==> config.mk <==
export PLATFORM = asap7
export DESIGN_NAME = key_debounce
export DESIGN_NICKNAME = d
export VERILOG_FILES = /design/src/rtl/key_debounce.sv
export SDC_FILE = /design/constraint.sdc
export NUM_CORES = 1
export LEC_CHECK = 0
export ABC_AREA = 0
export BUFFER_PORTS_ARGS = -buffer_cell BUFx2_ASAP7_75t_R
export CAP_MARGIN = 10
export CORE_UTILIZATION = 50
export CORNER = WC
export DETAILED_ROUTE_END_ITERATION = 12
export PLACE_DENSITY = 0.71
export SLEW_MARGIN = 5
export SYNTH_ARGS = -nofsm -noshare
export SYNTH_HDL_FRONTEND = slang
export SYNTH_SLANG_ARGS = --single-unit
==> constraint.sdc <==
# times in ps, capacitances in fF
create_clock -name clk -period 480 [get_ports clk]
set_input_delay 96 -clock clk [delete_from_list [all_inputs] [get_ports clk]]
set_output_delay 96 -clock clk [all_outputs]
set_load 10 [all_outputs]
==> src/rtl/key_debounce.sv <==
// key_debounce: synchronise and debounce an active-low push-button into a held level plus press/release strobes.
`timescale 1ns/1ps
module key_debounce #(
  parameter int DEBOUNCE_CYCLES = 500000,
  parameter int REPEAT_EN       = 1,
  parameter int REPEAT_DELAY    = 25000000,
  parameter int REPEAT_PERIOD   = 5000000
) (
  input  logic clk,
  input  logic rst_n,
  input  logic key_n,
  output logic pressed,
  output logic press_pulse,
  output logic release_pulse
);
  localparam int MAX_A = (DEBOUNCE_CYCLES > REPEAT_DELAY) ? DEBOUNCE_CYCLES : REPEAT_DELAY;
  localparam int MAX_C = (MAX_A > REPEAT_PERIOD) ? MAX_A : REPEAT_PERIOD;
  localparam int CW = $clog2(MAX_C);
  localparam logic [CW-1:0] DB_END = CW'(DEBOUNCE_CYCLES - 1);
  localparam logic [CW-1:0] RD_END = CW'(REPEAT_DELAY - 1);
  localparam logic [CW-1:0] RP_END = CW'(REPEAT_PERIOD - 1);
  localparam logic [2:0] IDLE            = 3'd0;
  localparam logic [2:0] CONFIRM_PRESS   = 3'd1;
  localparam logic [2:0] HELD            = 3'd2;
  localparam logic [2:0] REPEAT          = 3'd3;
  localparam logic [2:0] CONFIRM_RELEASE = 3'd4;
  logic [1:0]    sync_q;
  logic [2:0]    state_q, state_d;
  logic [CW-1:0] cnt_q, cnt_d;
  logic          pressed_q, press_q, press_d, rel_q, rel_d;
  logic          key_s;
  assign key_s = sync_q[1];
  // Every branch that changes state also clears the shared counter.
  always_comb begin
    state_d = state_q;
    cnt_d   = cnt_q + 1'b1;
    press_d = 1'b0;
    rel_d   = 1'b0;
    case (state_q)
      IDLE: begin
        cnt_d = '0;
        if (!key_s) state_d = CONFIRM_PRESS;
      end
      CONFIRM_PRESS:
        if (key_s) begin
          state_d = IDLE;
          cnt_d   = '0;
        end else if (cnt_q == DB_END) begin
          state_d = HELD;
          cnt_d   = '0;
          press_d = 1'b1;
        end
      HELD:
        if (key_s) begin
          state_d = CONFIRM_RELEASE;
          cnt_d   = '0;
        end else if (REPEAT_EN != 0 && cnt_q == RD_END) begin
          state_d = REPEAT;
          cnt_d   = '0;
          press_d = 1'b1;
        end
      REPEAT:
        if (key_s) begin
          state_d = CONFIRM_RELEASE;
          cnt_d   = '0;
        end else if (cnt_q == RP_END) begin
          cnt_d   = '0;
          press_d = 1'b1;
        end
      CONFIRM_RELEASE:
        if (!key_s) begin
          state_d = HELD;
          cnt_d   = '0;
        end else if (cnt_q == DB_END) begin
          state_d = IDLE;
          cnt_d   = '0;
          rel_d   = 1'b1;
        end
      default: begin
        state_d = IDLE;
        cnt_d   = '0;
      end
    endcase
  end
  always_ff @(posedge clk or negedge rst_n) begin
    if (!rst_n) begin
      sync_q    <= 2'b11;
      state_q   <= IDLE;
      cnt_q     <= '0;
      pressed_q <= 1'b0;
      press_q   <= 1'b0;
      rel_q     <= 1'b0;
    end else begin
      sync_q    <= {sync_q[0], key_n};
      state_q   <= state_d;
      cnt_q     <= cnt_d;
      pressed_q <= state_d == HELD || state_d == REPEAT || state_d == CONFIRM_RELEASE;
      press_q   <= press_d;
      rel_q     <= rel_d;
    end
  end
  assign pressed       = pressed_q;
  assign press_pulse   = press_q;
  assign release_pulse = rel_q;
endmodule

After elaboration in Yosys (flattened, before gate mapping)
Cells that the tools add are included.
- flip-flop bits (word level): 33
- bits in latches: 0
- bits in writable memories: 0
- ROM bits: 0
- bits of input ports: 3
- output and inout bits: 3
- memories: 0
- $add $sub $neg: 1
- $mul: 0
- div/mod/pow operators: 0
- order comparisons: 0
- equal/unequal tests: 10
- shift-type cells: 0
- mux-type cells: 26
- bitwise logic cells: 0
- reductions and logical operators: 3
- operators with widths (kind ; count):
    25-bit two-way mux ; 7
    25-bit case mux with 4 select lines ; 1
    25-bit by 1-bit adder with 25-bit output (second input constant) ; 1
    25-bit by 19-bit equality test with 1-bit output (second input constant) ; 1
    25-bit by 23-bit equality test with 1-bit output (second input constant) ; 1
    25-bit equality test (second input constant) ; 1
    3-bit two-way mux ; 8
    3-bit case mux with 5 select lines ; 1
    3-bit by 2-bit equality test with 1-bit output (second input constant) ; 4
    1-bit two-way mux ; 8
    3-bit equality test (second input constant) ; 2
    3-bit by 1-bit equality test with 1-bit output (second input constant) ; 1
    3-bit zero test ; 1
    1-bit case mux with 3 select lines ; 1
    1-bit logical OR ; 2

Logic depth before layout (Yosys ltp)
Gate-level depths: netlist (run 1).
- depth after elaboration: 7
- gate-level depth with buffers: 8
- depth with buffers taken out: 5

Worst setup path after synthesis (run 1)
OpenSTA, ideal clock, no wires.
- kind: reg-to-reg
- start: reg cnt_q[0]
- end: reg cnt_q[17]
- setup time: 34.1 ps
- arrival time: 479.9 ps
- required time: 445.9 ps
- slack: -34.0 ps
- cell stages (with the launch flop): 7
- buffers on the path: 1
- cells stage by stage: DFFASRHQNx1 OR5x1 BUFx6f OR4x2 OR5x1 XOR2x2 OA21x2
- longest elaborated chain between the ends: 4
- elaborated cells on any way between the ends: 12
- ends and longest elaborated chain (what ; RTL line ; text):
    start: declaration ; 29 ; logic [CW-1:0] cnt_q, cnt_d;
    start signal: assignment ; 96 ; cnt_q <= cnt_d;
    25-bit by 1-bit adder with 25-bit output (tied with other cells) ; 36 ; cnt_d = cnt_q + 1'b1;
    25-bit two-way mux (on tied branches) (2 in a row) ; n/a ;
    25-bit case mux with 4 select lines * ; 39 ; case (state_q)
    named net cnt_d[17] ; 29 ;
The timed path passes the listed nets; every way through them passes the cells marked *.

Worst setup path after layout (run 1)
- start: reg cnt_q[4]
- end: reg cnt_q[18]
- longest elaborated chain between the ends: 4
- elaborated cells on any way between the ends: 12
- ends and longest elaborated chain (what ; RTL line):
    25-bit by 1-bit adder with 25-bit output (tied with other cells) ; 36
    25-bit two-way mux (on tied branches) (2 in a row) ; n/a
    25-bit case mux with 4 select lines * ; 39
Mark *: on every way between the ends. The rest lies on a longest branch, timed or not.

==> results of run 1 <==
per-stage QoR:
stage	utilization	setup slack [ps]	hold WS, ps	area (µm²)
final	0.585	15.5	11.3	31.6
after CTS	0.582	10.5	11.1	31.4
after detailed placement	0.566	16.5	68.4	30.5
after global routing	0.585	3.05	6.24	31.6
after global placement	0.566	21.2	67.2	30.5
after floorplan	-	-27.7	53.2	29.2
cell type report:
cell class | instances | area [µm²]
clock buffers | 8 | 0.846
multi-input cells | 117 | 12.5
inverters | 14 | 0.612
flip-flops and latches | 33 | 12.5
tie cells | 33 | 1.44
well taps | 54 | 1.57
fillers | 283 | 22.4
repair buffers | 27 | 2.08
worst register-to-register path, stage delays in order (launching register included):
cell	delay, ps
DFFASRHQNx1	101
OR5x1	91
BUFx2	49
INVx1	21
AND4x1	57
OAI22x1	21
BUFx5	54
OA211x2	64
layer usage:
metal	wire length, µm	GRT usage	up-vias
M3	254	0.148	107
M1	-	-	707
M5	10	0.0174	0
M2	156	0.144	1043
M6	0	0	0
M7	0	0	-
M4	41	0.0208	12
power breakdown:
group          switching (mW)  internal [mW]  leakage (nW)
sequential           0.000416         0.0362          61.5
clock                  0.0208         0.0235          14.1
combinational         0.00426        0.00130           270
total                  0.0255         0.0610           345
sequential cells by signal, summed over array words and instances, names as in the netlist:
signal,count
cnt_q,25
release_pulse,1
pressed,1
sync_q,2
press_pulse,1
state_q,3
cell usage after synthesis, types with 4 or more instances:
| cell | count | area (µm²) |
|---|---|---|
| DFFASRHQNx1 | 33 | 12.5 |
| AND2x2 | 4 | 0.350 |
| BUFx2 | 20 | 1.46 |
| NAND2x1 | 8 | 0.700 |
| AND3x1 | 4 | 0.350 |
| OA211x2 | 17 | 1.98 |
| AND4x1 | 9 | 0.919 |
| OR2x2 | 7 | 0.612 |
| XOR2x2 | 8 | 1.28 |
| OR3x1 | 10 | 0.875 |
| OAI21x1 | 10 | 1.17 |
| OA21x2 | 9 | 0.919 |
| INVx1 | 14 | 0.612 |
| NOR2x1 | 10 | 0.875 |
| AO21x1 | 4 | 0.350 |
final timing paths:
path                                          start             endpoint  cells past startpoint  slack [ps]
worst min-delay path                          key_n  sync_q[0]$_DFF_PN1_                      1          11
worst max register to register   cnt_q[4]$_DFF_PN0_  cnt_q[18]$_DFF_PN0_                      7          15
worst max-delay path             cnt_q[4]$_DFF_PN0_  cnt_q[18]$_DFF_PN0_                      7          15
worst min register to register  sync_q[0]$_DFF_PN1_  sync_q[1]$_DFF_PN1_                      1          66
min in group asynchronous                     rst_n   cnt_q[8]$_DFF_PN0_                      1          34
max in group asynchronous                     rst_n  cnt_q[18]$_DFF_PN0_                      2         316
what timing repair did:
action / in CTS / in global routing
setup buffers: 0 / 2
hold buffers: 0 / 0
hold endpoints to repair: 0 / 0
gates resized for setup: 0 / 1
endpoints found under the setup margin: 0 / 12
logic make-up (layout without fill, tap and decap cells):
kind of cell / count (synthesis) / in the layout / synth area share
DFF: 33 / 33 / 0.450
AOI/OAI and AO/OA: 44 / 44 / 0.181
xor gates and xnor gates: 8 / 8 / 0.0462
buffers and inverters: 40 / 49 / 0.0997
and+or+nand+nor: 65 / 65 / 0.221
other: 1 / 33 / 0.00157
==> flow_summary_export.csv, run 1 <==
group,metric,value,unit
status,outcome,"completed",
synth,ys_types,27,
placement,hpwl,340,µm
die,chipHeight,9.46,µm
die,floorplan.initialDensity,0.515,
clock_network,cts_made_buffers,5,
die,rows,27,
synth,dominantRegCellSynth,"DFFASRHQNx1",
clock_network,h-tree-depth,2,
grt,grtUsageTotal,0.0682,
layout,layout.nets,234,
setup_path,startpoint_type,"flop",
synth,syn-instance-count,191,
synth,synthArstFlopShare,1.00,
power_and_ir_drop,p_per_area,2750,nW/µm²
die,dieWidth,9.46,µm
die,io_pins,6,
grt,grt_start_max_net_pins,26,
worst_hold_path,hp-class,"in -> reg",
synth,synth_seq_cells,33,
clock_network,clockRootBuffer,"BUFx2",
setup_path,cp_top_family,"simple AND/OR/NAND/NOR gates",
clock_network,clock_path_buffers,2,
drt,drt_iter0_drc,28,
timing,relSlewSlack,0.520,
flow_run,cap_violations,0,
placement,gp_congestion,0.547,
setup_path,cp_max_fo,25,
drt,viasPerCell,6.53,
grt,first_global_vias,1714,
layout,diodes,0,
clock_network,cts.sinks,33,
synth,netlist_area,27.8,µm²
die,die_area,89.4,µm²
layout,syn2layout_area_growth,13.5,%
drt,routed_wl,464,µm
synth,avgSynthCellArea,0.145,µm²
setup_path,cp_data_arrival_time,533,ps
timing,worst_pin_slew,154,ps
drt,drc,0,
timing,hold_violations,0,
setup_path,required,549,ps
timing,period_needed,465,ps
setup_path,worst-path-buf-inv,3,
grt,overflow,0,
clock_network,insertion_delay,76,ps
drt,first_pass_iters,2,
drt,wl_per_cell,1.62,µm
setup_path,cpPeakStageDelay,101,ps
placement,port_buffers,5,
layout,fin_cells,286,
synth,yosysSeqAreaShare,0.450,
timing,fin_crit_sh,0.968,
timing,max_freq,2150,MHz
timing,finalSetupTns,0,ps
clock_network,path_clk_slew,50,ps
power_and_ir_drop,peakVddDrop,1070,µV
power_and_ir_drop,p_leak,345,nW
setup_path,crit_path_end_kind,"flop",
setup_path,crit_slowest_cell,"DFFASRHQNx1",
timing,fin_worst_skew,8.58,ps
timing,rsz0062_at_grt,"no",
drt,vias,1869,
drt,antenna_left,0,
setup_path,crit_chain,"OR5x1, BUFx2, INVx1, AND4x1, OAI22x1, BUFx5, OA211x2",
grt,grt_pass1_wl,779,µm
clock_network,cts_tree,"done",
timing,setup_viol,0,
layout,drive_gt1_frac,0.366,
placement,dpl.cell_count,276,
power_and_ir_drop,finalPower,0.0869,mW
setup_path,setup.worst_path.class,"reg -> reg",
synth,yosysWarningCount,1,
die,core-area,53.9,µm²
layout,final_cell_mix,"33 x DFFASRHQNx1, 33 x TIEHIx1, 31 x BUFx2",
timing,drv_slew,0,
(Power assumes the default switching activity.)
==> run 2, diff against run 1 <==
--- a/config.mk
+++ b/config.mk
@@ -11,7 +11,7 @@
 export CORE_UTILIZATION = 50
 export CORNER = WC
 export DETAILED_ROUTE_END_ITERATION = 12
-export PLACE_DENSITY = 0.71
+export PLACE_DENSITY = 0.79
 export SLEW_MARGIN = 5
 export SYNTH_ARGS = -nofsm -noshare
 export SYNTH_HDL_FRONTEND = slang
==> run 2 against run 1 <==
Against the previous run:
- register-to-register slack got worse by 5 ps
- sequential power barely moved
- critical endpoint is now cnt_q[17]$_DFF_PN0_
- sequential cell count did not move
- wire length fell by 5.6%
- first-iteration DRC count fell by 36%
- maximum frequency fell by 1.1%
- final cell count rose by 0.35%
- combinational power fell by 2%
==> flow_summary_export.csv, run 2 (synthesis gave the netlist of run 1 again) <==
group,metric,value,unit
die,floorplan.initialDensity,0.515,
clock_network,h-tree-depth,2,
grt,first_global_vias,1711,
drt,drt_iter0_drc,18,
drt,wl_per_cell,1.53,µm
setup_path,cp_max_fo,4,
setup_path,worstRegToRegCells,5,
clock_network,clockRootBuffer,"BUFx2",
setup_path,cp_data_arrival_time,526,ps
power_and_ir_drop,peakVddDrop,876,µV
setup_path,timing.rr.start,"cnt_q[4]$_DFF_PN0_",
clock_network,cts_tree,"done",
worst_hold_path,hp-class,"in -> reg",
grt,grtUsageTotal,0.0670,
die,die_area,89.4,µm²
die,rows,27,
timing,fin_worst_skew,7.39,ps
setup_path,required,536,ps
drt,viasPerCell,6.38,
placement,gp_congestion,0.544,
power_and_ir_drop,p_per_area,2820,nW/µm²
die,dieWidth,9.46,µm
layout,drive_gt1_frac,0.365,
drt,first_pass_iters,4,
flow_run,cap_violations,0,
worst_hold_path,hp-start,"key_n",
timing,fin_crit_sh,0.979,
timing,finalSetupTns,0,ps
layout,largest_reg_flops,25,
placement,dpl.cell_count,279,
status,outcome,"completed",
die,chipHeight,9.46,µm
setup_path,crit_path_end_kind,"flop",
timing,setup_viol,0,
layout,syn2layout_area_growth,14.0,%
layout,fin_util,0.587,
timing,hold_violations,0,
clock_network,clock_path_buffers,2,
grt,overflow,0,
layout,stdcell_area,31.7,µm²
layout,layout.nets,235,
setup_path,reg2reg_slack,10,ps
setup_path,setup.worst_path.class,"reg -> reg",
timing,drv_slew,0,
drt,antenna_left,0,
worst_hold_path,hold_depth,1,
grt,grt_pass1_wl,759,µm
power_and_ir_drop,p_leak,348,nW
layout,regMostFlops,"cnt_q",
placement,hpwl,330,µm
clock_network,insertion_delay,77,ps
drt,routed_wl,438,µm
timing,whs,13.8,ps
clock_network,cts_resized,0,
drt,drc,0,
drt,vias,1831,
clock_network,cts_made_buffers,5,
setup_path,crit_start,"cnt_q[4]$_DFF_PN0_",
setup_path,r2r_end,"cnt_q[17]$_DFF_PN0_",
layout,fin_cells,287,
grt,grt_start_max_net_pins,28,
timing,relSlewSlack,0.424,
setup_path,endpoint,"cnt_q[17]$_DFF_PN0_",
timing,rsz0062_at_grt,"no",
die,io_pins,6,
layout,diodes,0,
placement,port_buffers,5,
die,core-area,53.9,µm²
timing,period_needed,470,ps
clock_network,path_clk_slew,48,ps
clock_network,cts.sinks,33,
placement,place_area,30.8,µm²
timing,max_freq,2130,MHz
clock_network,cts_setup_buffers,0,
timing,worst_pin_slew,184,ps
layout,final_cell_mix,"33 x DFFASRHQNx1, 33 x TIEHIx1, 31 x BUFx2",
setup_path,startpoint_type,"flop",
clock_network,hold_buffers,0,
layout,top_regs,"cnt_q x25, state_q x3, sync_q x2",
## run 2: per-stage QoR
step,setup slack [ps],power (mW)
final,10.2,0.0894
after global routing,2.11,0.0928
after CTS,10.6,0.0897
after detailed placement,12.8,0.0436
after global placement,17.6,0.0435
after floorplan,-27.7,0.0415
## run 2: metal layers
layer  routed length, µm  track usage
M5                    10       0.0213
M7                     0            0
M4                    36       0.0180
M2                   150        0.138
M6                     0            0
M3                   241        0.147
## run 2: cell type report
cell class | count | area, µm²
Multi-Input combinational cell | 117 | 12.5
Clock buffer | 8 | 0.919
Sequential cell | 33 | 12.5
Timing Repair Buffer | 28 | 2.16
Fill cell | 280 | 22.2
Tie cell | 33 | 1.44
Inverter | 14 | 0.612
Tap cell | 54 | 1.57
## run 2: where the power goes
| part | total [mW] | internal [mW] | switching, mW |
|---|---|---|---|
| registers | 0.0367 | 0.0362 | 0.000427 |
| logic | 0.00573 | 0.00124 | 0.00421 |
| clock network | 0.0469 | 0.0260 | 0.0208 |
| total | 0.0894 | 0.0635 | 0.0255 |
## run 2: worst min-delay path by stage
| stage | slack [ps] | to |
|---|---|---|
| after CTS | 11 | sync_q[0]$_DFF_PN1_ |
| after floorplan | 53 | sync_q[0]$_DFF_PN1_ |
| after global routing | 6 | sync_q[0]$_DFF_PN1_ |
| final | 14 | sync_q[0]$_DFF_PN1_ |
| after global placement | 67 | sync_q[1]$_DFF_PN1_ |
| after detailed placement | 68 | sync_q[1]$_DFF_PN1_ |
## run 2: worst max-delay path, stage by stage, from the launching register on
cell,delay [ps]
DFFASRHQNx1,101
OR5x1,92
OR4x2,84
OR5x1,85
XOR2x2,55
OA21x2,31
==> run 3, diff against run 2 <==
--- a/config.mk
+++ b/config.mk
@@ -10,6 +10,7 @@
 export CAP_MARGIN = 10
 export CORE_UTILIZATION = 50
 export CORNER = WC
+export CTS_BUF_LIST = BUFx4_ASAP7_75t_R BUFx8_ASAP7_75t_R BUFx16f_ASAP7_75t_R
 export DETAILED_ROUTE_END_ITERATION = 12
 export PLACE_DENSITY = 0.79
 export SLEW_MARGIN = 5
==> run 3 against run 2 <==
Against the previous run:
- non-clock buffer count is the same
- global-route usage is essentially flat
- largest power group unchanged
- clock-buffer cell count shrank 1
- clock power is essentially flat
- critical endpoint unchanged
- hold slack gained 2.0 ps
- highest routed layer unchanged
==> flow_summary_export.csv, run 3 (synthesis gave the netlist of run 1 again) <==
group,metric,value,unit
drt,antenna_left,0,
layout,stdcell_area,31.7,µm²
status,outcome,"completed",
layout,largest_reg_flops,25,
setup_path,crit_slowest_cell,"DFFASRHQNx1",
layout,diodes,0,
clock_network,cts_setup_buffers,0,
drt,drt_iter0_drc,17,
timing,relSlewSlack,0.431,
worst_hold_path,hp-class,"in -> reg",
timing,rsz0062_at_grt,"no",
layout,multi_input_area,12.5,µm²
die,floorplan.initialDensity,0.515,
drt,routed_wl,435,µm
drt,vias,1832,
die,rows,27,
layout,top_regs,"cnt_q x25, state_q x3, sync_q x2",
timing,drv_slew,0,
clock_network,path_clk_slew,31,ps
layout,register_area,12.5,µm²
setup_path,required,534,ps
layout,syn2layout_area_growth,14.0,%
setup_path,cp_max_fo,4,
timing,hold_violations,0,
die,dieWidth,9.46,µm
clock_network,insertion_delay,79,ps
clock_network,clockRootBuffer,"BUFx4",
power_and_ir_drop,p_leak,348,nW
timing,max_freq,2140,MHz
clock_network,hold_buffers,0,
die,die_area,89.4,µm²
setup_path,crit_chain,"OR5x1, OR4x2, OR5x1, XOR2x2, OA21x2",
timing,setup_viol,0,
setup_path,worst_path_most_repeated_cell,"OR5x1",
grt,grt_start_max_net_pins,28,
layout,fin_cells,287,
drt,drc,0,
die,chipHeight,9.46,µm
layout,layout.nets,235,
die,core-area,53.9,µm²
clock_network,cts_tree,"done",
layout,drive_gt1_frac,0.365,
layout,fillers,277,
placement,place_area,30.8,µm²
layout,final_cell_mix,"33 x DFFASRHQNx1, 33 x TIEHIx1, 26 x BUFx2",
placement,hpwl,330,µm
timing,fin_worst_skew,5.21,ps
drt,first_pass_iters,3,
timing,period_needed,468,ps
setup_path,cpPeakStageDelay,96,ps
grt,overflow,0,
power_and_ir_drop,peakVddDrop,952,µV
setup_path,cp_data_arrival_time,522,ps
flow_run,cap_violations,0,
placement,dpl.cell_count,279,
setup_path,crit_path_end_kind,"flop",
timing,worst_pin_slew,182,ps
clock_network,cts_resized,0,
placement,gp_congestion,0.544,
clock_network,cts.sinks,33,
setup_path,startpoint_type,"flop",
drt,viasPerCell,6.38,
setup_path,cp_top_family,"simple AND/OR/NAND/NOR gates",
grt,first_global_vias,1709,
die,io_pins,6,
clock_network,cts_made_buffers,5,
clock_network,clock_path_buffers,2,
clock_network,h-tree-depth,2,
setup_path,worst-path-buf-inv,0,
grt,grtUsageTotal,0.0666,
placement,port_buffers,5,
timing,fin_crit_sh,0.974,
setup_path,setup.worst_path.class,"reg -> reg",
power_and_ir_drop,p_per_area,2830,nW/µm²
layout,regMostFlops,"cnt_q",
drt,wl_per_cell,1.52,µm
grt,grt_pass1_wl,756,µm
==> run 3: cell types whose count changed in the layout (fill, tap and decap cells not counted), sizes merged <==
| cell | change |
|---|---|
| BUF | -1 |
| INV | +1 |
==> run 3: routing by layer <==
metal	up-vias	global-route usage	wire (µm)
M7	-	0	0
M2	1017	0.137	153
M4	9	0.0180	35
M5	0	0.0213	10
M3	97	0.146	236
M6	0	0	0
M1	709	-	-
==> run 3: final cells by class <==
| type | count | area share |
|---|---|---|
| inverters | 14 | 0.0193 |
| clock inverters | 1 | 0.00184 |
| multi-input cells | 117 | 0.393 |
| tie cells | 33 | 0.0456 |
| flip-flops and latches | 33 | 0.395 |
| clock buffers | 7 | 0.0272 |
| repair buffers | 28 | 0.0681 |
| well taps | 54 | 0.0497 |
==> run 3: stage by stage <==
stage               TNS (ps)  hold WS, ps   util  setup slack (ps)  power [mW]
floorplan              -99.5         53.2      -             -27.7      0.0415
global placement           0         67.3  0.570              17.6      0.0435
detailed placement         0         68.4  0.570              12.8      0.0436
CTS                        0         14.5  0.587              12.3      0.0899
global route               0         12.1  0.587              3.76      0.0930
finish                     0         15.8  0.587              12.3      0.0896
==> run 3: worst register-to-register path: stages, from the launching register on <==
cell and delay [ps]:
DFFASRHQNx1 96, OR5x1 92, OR4x2 84, OR5x1 85, XOR2x2 55, OA21x2 31
==> run 3: final timing paths <==
check	depth (start not counted)	slack, ps	from	end
hold / removal	1	16	key_n	sync_q[0]$_DFF_PN1_
min in group asynchronous	1	45	rst_n	cnt_q[23]$_DFF_PN0_
setup / recovery	5	12	cnt_q[4]$_DFF_PN0_	cnt_q[17]$_DFF_PN0_
max in group asynchronous	2	314	rst_n	cnt_q[9]$_DFF_PN0_
setup reg to reg	5	12	cnt_q[4]$_DFF_PN0_	cnt_q[17]$_DFF_PN0_
hold reg to reg	1	68	sync_q[0]$_DFF_PN1_	sync_q[1]$_DFF_PN1_
==> run 3: power breakdown <==
part / switching [mW] / internal [mW]
combinational: 0.00422 / 0.00124
clock: 0.0210 / 0.0260
sequential: 0.000420 / 0.0364
